## config.mk

```make
export PLATFORM = ihp-sg13g2
export DESIGN_NAME = trivium_stream_xor_flat
export DESIGN_NICKNAME = d
export VERILOG_FILES = /design/src/rtl/trivium_stream_xor_if.sv /design/src/rtl/trivium_stream_xor.sv /design/src/flat_wrapper.sv
export SDC_FILE = /design/constraint.sdc
export NUM_CORES = 1
export LEC_CHECK = 0
export BUFFER_PORTS_ARGS = -buffer_cell sg13g2_buf_2
export CORE_ASPECT_RATIO = 0.9
export CORE_MARGIN = 25
export CORE_UTILIZATION = 55
export CTS_CLUSTER_SIZE = 8
export DETAILED_ROUTE_END_ITERATION = 16
export HOLD_SLACK_MARGIN = 0.06
export PLACE_DENSITY = 0.76
export SLEW_MARGIN = 20
export SYNTH_ARGS = -nofsm -noshare
export SYNTH_HDL_FRONTEND = slang
export SYNTH_SLANG_ARGS = --single-unit
```

## constraint.sdc

```tcl
create_clock -name clk -period 1.62 [get_ports clk]
set_input_delay 0.324 -clock clk [delete_from_list [all_inputs] [get_ports clk]]
set_output_delay 0.324 -clock clk [all_outputs]
set_load 0.03 [all_outputs]
```

## src/rtl/trivium_stream_xor_if.sv

```systemverilog
// Byte stream bundle between the data source, the XOR block and the downstream sink.
// The master drives din and accepts dout. The slave accepts din and produces dout.
interface trivium_stream_xor_if;
  logic [7:0] din;
  logic       din_valid;
  logic       din_ready;
  logic [7:0] dout;
  logic       dout_valid;
  logic       dout_ready;

  modport master (
    output din, din_valid, dout_ready,
    input  din_ready, dout, dout_valid
  );

  modport slave (
    input  din, din_valid, dout_ready,
    output din_ready, dout, dout_valid
  );
endinterface

```

## src/rtl/trivium_stream_xor.sv

```systemverilog
// Trivium keystream consumer. Prefetched keystream bytes are buffered in a FIFO.
// Each buffered byte is XORed with one byte of a start/len bounded message.
module trivium_stream_xor #(
  parameter int unsigned KS_DEPTH = 8,
  parameter int unsigned KS_SLACK = 2,
  parameter int unsigned LEN_W    = 16
) (
  input  logic                 clk,
  input  logic                 rst,
  input  logic [7:0]           i_ks_byte,
  input  logic                 i_ks_valid,
  output logic                 o_ks_enable,
  input  logic                 i_flush,
  input  logic                 i_start,
  input  logic [LEN_W-1:0]     i_len,
  trivium_stream_xor_if.slave  s_data,
  output logic [LEN_W-1:0]     o_byte_count,
  output logic                 o_busy,
  output logic                 o_done,
  output logic                 o_ks_overflow
);
  localparam int unsigned PtrW = $clog2(KS_DEPTH);
  localparam int unsigned CntW = PtrW + 1;

  typedef enum logic [1:0] {StIdle, StRun, StDone} state_e;

  state_e           r_state;
  logic [7:0]       r_mem [KS_DEPTH];
  logic [PtrW-1:0]  r_head, r_tail;
  logic [CntW-1:0]  r_count;
  logic [LEN_W-1:0] r_remaining, r_byte_count;
  logic [7:0]       r_dout;
  logic             r_dout_valid, r_overflow, r_ks_enable;

  logic             w_empty, w_full, w_din_ready, w_xfer, w_push, w_ks_enable_next;
  logic [CntW-1:0]  w_count_next, w_room;

  assign w_empty = (r_count == '0);
  assign w_full  = (r_count == CntW'(KS_DEPTH));
  // flush gates din_ready so an upstream byte is never reported as taken and then discarded
  assign w_din_ready = (r_state == StRun) && (r_remaining != '0) && !w_empty &&
                       (!r_dout_valid || s_data.dout_ready) && !i_flush;
  assign w_xfer = w_din_ready && s_data.din_valid;
  assign w_push = i_ks_valid && (!w_full || w_xfer);

  always_comb begin
    w_count_next = r_count;
    if (i_flush) begin
      w_count_next = '0;
    end else if (w_push && !w_xfer) begin
      w_count_next = r_count + CntW'(1);
    end else if (!w_push && w_xfer) begin
      w_count_next = r_count - CntW'(1);
    end
  end

  assign w_room           = CntW'(KS_DEPTH) - w_count_next;
  assign w_ks_enable_next = (w_room > CntW'(KS_SLACK));

  always_ff @(posedge clk) begin
    if (w_push) begin
      r_mem[r_tail] <= i_ks_byte;
    end
  end

  always_ff @(posedge clk) begin
    if (rst) begin
      r_state      <= StIdle;
      r_head       <= '0;
      r_tail       <= '0;
      r_count      <= '0;
      r_remaining  <= '0;
      r_byte_count <= '0;
      r_dout       <= '0;
      r_dout_valid <= 1'b0;
      r_overflow   <= 1'b0;
      r_ks_enable  <= 1'b0;
    end else if (i_flush) begin
      r_state      <= StIdle;
      r_head       <= '0;
      r_tail       <= '0;
      r_count      <= '0;
      r_dout_valid <= 1'b0;
      r_overflow   <= 1'b0;
      r_ks_enable  <= w_ks_enable_next;
    end else begin
      r_count     <= w_count_next;
      r_ks_enable <= w_ks_enable_next;
      if (w_push) begin
        r_tail <= r_tail + PtrW'(1);
      end
      if (i_ks_valid && w_full && !w_xfer) begin
        r_overflow <= 1'b1;
      end
      if (w_xfer) begin
        r_head       <= r_head + PtrW'(1);
        r_dout       <= s_data.din ^ r_mem[r_head];
        r_dout_valid <= 1'b1;
        r_remaining  <= r_remaining - LEN_W'(1);
        r_byte_count <= r_byte_count + LEN_W'(1);
      end else if (s_data.dout_ready) begin
        r_dout_valid <= 1'b0;
      end
      unique case (r_state)
        StIdle: begin
          if (i_start) begin
            r_remaining  <= i_len;
            r_byte_count <= '0;
            r_state      <= (i_len == '0) ? StDone : StRun;
          end
        end
        StRun: begin
          // leave only once the final byte has been taken downstream
          if (r_remaining == '0 && (!r_dout_valid || s_data.dout_ready)) begin
            r_state <= StDone;
          end
        end
        StDone: r_state <= StIdle;
        default: r_state <= StIdle;
      endcase
    end
  end

  assign o_ks_enable       = r_ks_enable;
  assign o_byte_count      = r_byte_count;
  assign o_busy            = (r_state != StIdle);
  assign o_done            = (r_state == StDone);
  assign o_ks_overflow     = r_overflow;
  assign s_data.din_ready  = w_din_ready;
  assign s_data.dout       = r_dout;
  assign s_data.dout_valid = r_dout_valid;
endmodule

```

## src/flat_wrapper.sv

```systemverilog
// flat-port wrapper written by rule: the top's interface ports become plain ports
module trivium_stream_xor_flat 
#(
  parameter int unsigned KS_DEPTH = 8,
  parameter int unsigned KS_SLACK = 2,
  parameter int unsigned LEN_W    = 16
)
  (clk, rst, i_ks_byte, i_ks_valid, o_ks_enable, i_flush, i_start, i_len, o_byte_count, o_busy, o_done, o_ks_overflow, s_data_din, s_data_din_valid, s_data_dout_ready, s_data_din_ready, s_data_dout, s_data_dout_valid);
  trivium_stream_xor_if s_data_i ();
  input  logic clk;
  input  logic rst;
  input  logic [7:0] i_ks_byte;
  input  logic i_ks_valid;
  output logic o_ks_enable;
  input  logic i_flush;
  input  logic i_start;
  input  logic [LEN_W-1:0] i_len;
  output logic [LEN_W-1:0] o_byte_count;
  output logic o_busy;
  output logic o_done;
  output logic o_ks_overflow;
  input wire logic [$bits(s_data_i.din)-1:0] s_data_din;
  input wire logic [$bits(s_data_i.din_valid)-1:0] s_data_din_valid;
  input wire logic [$bits(s_data_i.dout_ready)-1:0] s_data_dout_ready;
  output wire logic [$bits(s_data_i.din_ready)-1:0] s_data_din_ready;
  output wire logic [$bits(s_data_i.dout)-1:0] s_data_dout;
  output wire logic [$bits(s_data_i.dout_valid)-1:0] s_data_dout_valid;
  assign s_data_i.din = s_data_din;
  assign s_data_i.din_valid = s_data_din_valid;
  assign s_data_i.dout_ready = s_data_dout_ready;
  assign s_data_din_ready = s_data_i.din_ready;
  assign s_data_dout = s_data_i.dout;
  assign s_data_dout_valid = s_data_i.dout_valid;
  trivium_stream_xor #(.KS_DEPTH(KS_DEPTH), .KS_SLACK(KS_SLACK), .LEN_W(LEN_W)) u_core (.clk(clk), .rst(rst), .i_ks_byte(i_ks_byte), .i_ks_valid(i_ks_valid), .o_ks_enable(o_ks_enable), .i_flush(i_flush), .i_start(i_start), .i_len(i_len), .s_data(s_data_i), .o_byte_count(o_byte_count), .o_busy(o_busy), .o_done(o_done), .o_ks_overflow(o_ks_overflow));
endmodule
```

## Word level (Yosys, flattened, before mapping)

Memories as Yosys holds them, arrays and structs flattened. A register that Yosys moved wholly into a read port is not among the register bits.
Index checks and enable logic that the tools add are counted.

| word-level totals | value |
|---|---|
| register bits after elaboration | 55 |
| word-level logic and storage cells | 74 |
| memory bits (writable) | 64 |
| memories | 1 |

| cells by class | value |
|---|---|
| muxes and demuxes | 19 |
| bitwise gates (word level) | 2 |
| order comparisons | 1 |
| equality and inequality tests | 5 |
| $add $sub $neg | 7 |
| reductions and logical operators | 29 |

Memories:

| name | words | width | rd ports | clocked after memory_dff | wr ports | line | source |
|---|---|---|---|---|---|---|---|
| u_core.r_mem | 8 | 8 | 1 | 1 | 1 | trivium_stream_xor.sv:28 | `logic [7:0] r_mem [KS_DEPTH];` |

Operator list:

| operator | count |
|---|---|
| $mux W16 | 6 |
| $logic_not A16 Y1 | 2 |
| $add A16 B1 Y16 const B | 1 |
| $reduce_bool A16 Y1 | 1 |
| $sub A16 B1 Y16 const B | 1 |
| $mux W4 | 3 |
| $logic_and A1 B1 Y1 | 11 |
| $xor A8 B8 Y8 | 1 |
| $add A3 B1 Y3 const B | 2 |
| $logic_not A1 Y1 | 6 |
| $mux W2 | 3 |
| $mux W3 | 2 |
| $add A4 B1 Y4 const B | 1 |
| $eq A4 B4 Y1 const B | 1 |
| $gt A4 B2 Y1 const B | 1 |
| $logic_not A4 Y1 | 1 |
| $mux W1 | 4 |
| $ne A2 B2 Y1 const B | 2 |
| $pmux W2 S2 | 1 |
| $reduce_and A2 Y1 | 2 |
| $reduce_bool A2 Y1 | 2 |
| $sub A4 B1 Y4 const B | 1 |
| $sub A4 B4 Y4 const A | 1 |
| $eq A2 B1 Y1 const B | 1 |
| 5 further kinds | 6 |

## Longest topological paths before layout

| logic depth | value |
|---|---|
| depth in word-level cells | 15 |
| mapped depth | 9 |
| gate-level depth less buffers | 6 |

## Worst setup path after synthesis

Ideal clock, no wire load.

| timing | value |
|---|---|
| path kind | input port to flip-flop |
| from | input port i_flush |
| to | memory u_core.r_mem[6][0] |
| path slack | 135 ps |
| data required time | 1502 ps |
| setup time | 118 ps |
| stages | 9 |
| path buffers | 3 |
| data arrival time | 1367 ps |
| cell sequence | buf_4 > nand2b_1 > nor4_2 > o21ai_1 > buf_4 > a21oi_2 > nand4_1 > buf_4 > mux2_1 |

| on the way | value |
|---|---|
| cells in the longest elaborated chain, start to end | 7 |

RTL lines:

| element | line | source |
|---|---|---|
| start: declaration | flat_wrapper.sv:15 | `input logic i_flush;` |
| $logic_not A1 Y1 | trivium_stream_xor.sv:42 | `(!r_dout_valid \|\| s_data.dout_ready) && !i_flush;` |
| $logic_and A1 B1 Y1 | trivium_stream_xor.sv:42 |  |
| $logic_and A1 B1 Y1 | trivium_stream_xor.sv:43 | `assign w_xfer = w_din_ready && s_data.din_valid;` |
| $logic_or A1 B1 Y1 | trivium_stream_xor.sv:44 | `assign w_push = i_ks_valid && (!w_full \|\| w_xfer);` |
| $logic_and A1 B1 Y1 | trivium_stream_xor.sv:44 |  |
| $mux W1 | trivium_stream_xor.sv:61 | `if (w_push) begin` |
| $mux W1 (not written as such) | trivium_stream_xor.sv:62 | `r_mem[r_tail] <= i_ks_byte;` |
| end: declaration | trivium_stream_xor.sv:28 |  |

Every way passes these cells.

## Final worst setup path

| timing | value |
|---|---|
| from | register u_core.r_remaining[12] |
| to | memory u_core.r_mem[5][7] |

| on the way | value |
|---|---|
| cells in the longest elaborated chain, start to end | 10 |

RTL lines:

| element | line | source |
|---|---|---|
| start: declaration | trivium_stream_xor.sv:31 | `logic [LEN_W-1:0] r_remaining, r_byte_count;` |
| start signal: assignment | trivium_stream_xor.sv:99 | `r_remaining <= r_remaining - LEN_W'(1);` |
| start signal: assignment | trivium_stream_xor.sv:107 | `r_remaining <= i_len;` |
| $reduce_bool A16 Y1 | trivium_stream_xor.sv:41 | `assign w_din_ready = (r_state == StRun) && (r_remaining != '0) && !w_empty &&` |
| $logic_and A1 B1 Y1 (3 in a row) | trivium_stream_xor.sv:41 |  |
| $logic_and A1 B1 Y1 | trivium_stream_xor.sv:42 |  |
| $logic_and A1 B1 Y1 | trivium_stream_xor.sv:43 |  |
| $logic_or A1 B1 Y1 | trivium_stream_xor.sv:44 |  |
| $logic_and A1 B1 Y1 | trivium_stream_xor.sv:44 |  |
| $mux W1 | trivium_stream_xor.sv:61 |  |
| $mux W1 (not written as such) | trivium_stream_xor.sv:62 |  |

Every way passes these cells.

==> results.json <==
{
  "die_y_um": 187,
  "yosysWarnings": 1,
  "pre_cts_slack_ns": -0.0430,
  "wl_metal4_um": 651,
  "timing.final.crit_share_pct": 94.6,
  "critical_path_buf_inv_count": 2,
  "clkPwrFrac_pct": 46.0,
  "antenna_cells": 0,
  "antenna_found_initial": 0,
  "metal2_length_mm": 12.0,
  "r2r_cells": 8,
  "core-area_um2": 20000,
  "outcome": "finished, violations left",
  "cp_num_cells": 8,
  "synth_area_leaders": "dfrbpq_1, mux2_1, mux4_1, a21oi_1, nand3_1",
  "cp_slowest_cell": "dfrbpq_1",
  "crit_path_end_kind": "flip-flop",
  "finalClockSkew_ns": 0.00843,
  "tns_ns": 0,
  "fanout_violations": 1,
  "gp_congestion": 0.488,
  "cts_sinks": 122,
  "synth_top_area_cell": "dfrbpq_1",
  "overflow": 0,
  "p_comb_share_pct": 5.2,
  "worst_pin_slew_ns": 0.326,
  "cts_hold_buf": 0,
  "clockBufferDepth": 3,
  "grt_usage_pct": 8.17,
  "numCtsBuffers": 49,
  "post-place-cells": 779,
  "crit_family": "simple AND/OR/NAND/NOR gates",
  "netSwitchingPower_w": 0.00147,
  "crit_chain": "nor4_1 > nand2_1 > o21ai_1 > buf_2 > nand2_1 > nand3_1 > buf_1 > mux2_1",
  "hold_path_depth": 3,
  "crit_fanout": 4,
  "start_util_pct": 57.0,
  "slowest_delay_ns": 0.20,
  "ir_drop_uv": 6800,
  "dieArea_um2": 37600,
  "ios": 69,
  "start_kind": "flip-flop",
  "final_layout_size_suffix_gt1_share_pct": 17.8,
  "io_buffer_count": 68,
  "dp.final_hpwl_mm": 16.4,
  "critPathKind": "flip-flop to flip-flop",
  "cts_max_level": 5,
  "row_count": 35,
  "dr_wl_metal3_mm": 9.93,
  "swShare_pct": 16.5,
  "wirelength_mm": 22.6,
  "rsz0062_at_grt": "yes",
  "finalHoldViolCount": 0,
  "syn2layout_area_growth_pct": 28.3,
  "hold_class": "primary input to flip-flop",
  "vias": 5019,
  "fill_cells": 823,
  "cp_common_cell": "nand2_1",
  "drt_iter0_markers": 398,
  "grt_pass1_wl_mm": 35.7,
  "finalSetupViolations": 0,
  "violations": "fanout limit",
  "vias_per_cell": 6.00,
  "n_tap_cell": 0,
  "seq_area_frac_synth_pct": 52.4,
  "root_buffer": "buf_8",
  "drt.antenna.violating_nets": 0,
  "firstDrtPassIters": 5,
  "fin_crit_ns": 1.53,
  "path_clk_slew_ns": 0.03,
  "final_max_slew_viol_count": 0,
  "final_cell_mix": "dfrbpq_1, tiehi, buf_2",
  "post_drt_wl_per_cell_um": 27.0,
  "grt_start_max_net_pins": 17,
  "layoutNonFillerInstCount": 836,
  "cts_tree": "built",
  "p_seq_share_pct": 48.8,
  "p_int_w": 0.00746,
  "fin_nets": 871,
  "fmax_ghz": 0.652,
  "insertion_delay_ns": 0.36,
  "grt_pass1_vias": 5276,
  "synthDominantCellAreaShare_pct": 52.4,
  "total_power_w": 0.00893,
  "slew_headroom_pct": 87.0,
  "fp.dieW_um": 202,
  "dr.max_layer_used": "Metal5",
  "synth.distinct_cells": 33,
  "synth_seq_cells": 122,
  "drc": 0,
  "whs_ns": 0.177,
  "drv_cap": 0,
  "syn_area_per_cell_um2": 19.8,
  "power_density_nw_per_um2": 611,
  "cp.arrival_ns": 1.77,
  "syn-instance-count": 576,
  "worst_slack_ns": 0.0872,
  "power.leakage_nw": 448,
  "synth_area_um2": 11400,
  "cp.required_ns": 1.86
}
layer usage:
metal	global-route usage [%]	up-vias
Metal4	0.143	2
Metal5	0	-
Metal2	20.8	2288
Metal3	12.7	143
Metal1	-	2586
what timing repair did:
item / CTS / global route
gates resized for setup: 0 / 5
hold endpoints to repair: 0 / 0
setup buffers: 0 / 2
setup endpoints to repair: 0 / 58
Yosys cell counts:
cell / number
o21ai_1: 29
a21oi_2: 2
nand2_1: 27
xor2_1: 6
and3_1: 4
or2_1: 6
nor3_1: 12
tiehi: 1
nor4_2: 3
a221oi_1: 4
nor4_1: 13
nor2b_1: 8
a22oi_1: 11
nand2b_2: 1
a21oi_1: 38
mux4_1: 16
and2_1: 11
nand4_1: 16
buf_2: 8
a21o_1: 4
inv_1: 14
or4_1: 3
or3_1: 3
buf_4: 6
buf_1: 36
xnor2_1: 12
nor2_1: 36
nand2b_1: 6
nor3_2: 1
mux2_1: 76
nand3_1: 31
dfrbpq_1: 122
nand3b_1: 10
power groups by stage:
stage / registers, W / logic, W / clock network (W)
after floorplan: 0.00436 / 0.000332 / 0
after detailed placement: 0.00439 / 0.000449 / 0
after global routing: 0.00437 / 0.000515 / 0.00427
final: 0.00436 / 0.000467 / 0.00410
after global placement: 0.00438 / 0.000440 / 0
after CTS: 0.00436 / 0.000455 / 0.00412
state kept, by name, indices dropped and copies added (netlist names), named ones only:
register                  count
u_core.r_tail                 3
u_core.s_data.dout_valid      1
u_core.r_mem                 64
u_core.o_ks_overflow          1
u_core.r_count                4
u_core.o_ks_enable            1
u_core.r_head                 3
u_core.o_byte_count          16
u_core.r_remaining           16
u_core.s_data.dout            8
u_core.r_state                2
cell type report:
class                           count  area, µm²  area share (%)
Timing Repair Buffer              134       1190            8.14
Inverter                           14       76.2           0.521
Tie cell                          122        885            6.06
Clock inverter                      6       32.7           0.223
Multi-Input combinational cell    389       4950            33.9
Sequential cell                   122       5980            40.9
Clock buffer                       49       1500            10.3
worst min-delay path: stages:
cell	delay [ns]
buf_2	0.06
xnor2_1	0.08
o21ai_1	0.05
stage by stage:
step	cell area (µm²)	utilization (%)
detailed placement	13000	65.1
finish	14600	73.1
CTS	14600	72.8
global placement	13000	65.1
floorplan	12300	-
global route	14600	73.1
cell families after synthesis:
kind of cell / synth area share (%)
AOI/OAI and AO/OA: 7.59
xor gates and xnor gates: 2.29
buffers and inverters: 4.36
DFF: 52.4
muxes: 17.5
other: 0.0637
and+or+nand+nor: 15.8
final timing paths:
check	start	slack, ns	endpoint
setup / recovery	u_core.r_remaining[12]	0.09	u_core.r_mem[5][7]
hold / removal	s_data_din[1]	0.18	u_core.s_data.dout[1]
setup reg to reg	u_core.r_remaining[12]	0.09	u_core.r_mem[5][7]
hold reg to reg	u_core.r_state[1]	0.30	u_core.r_state[1]
Power figures use the tool's default switching activity.
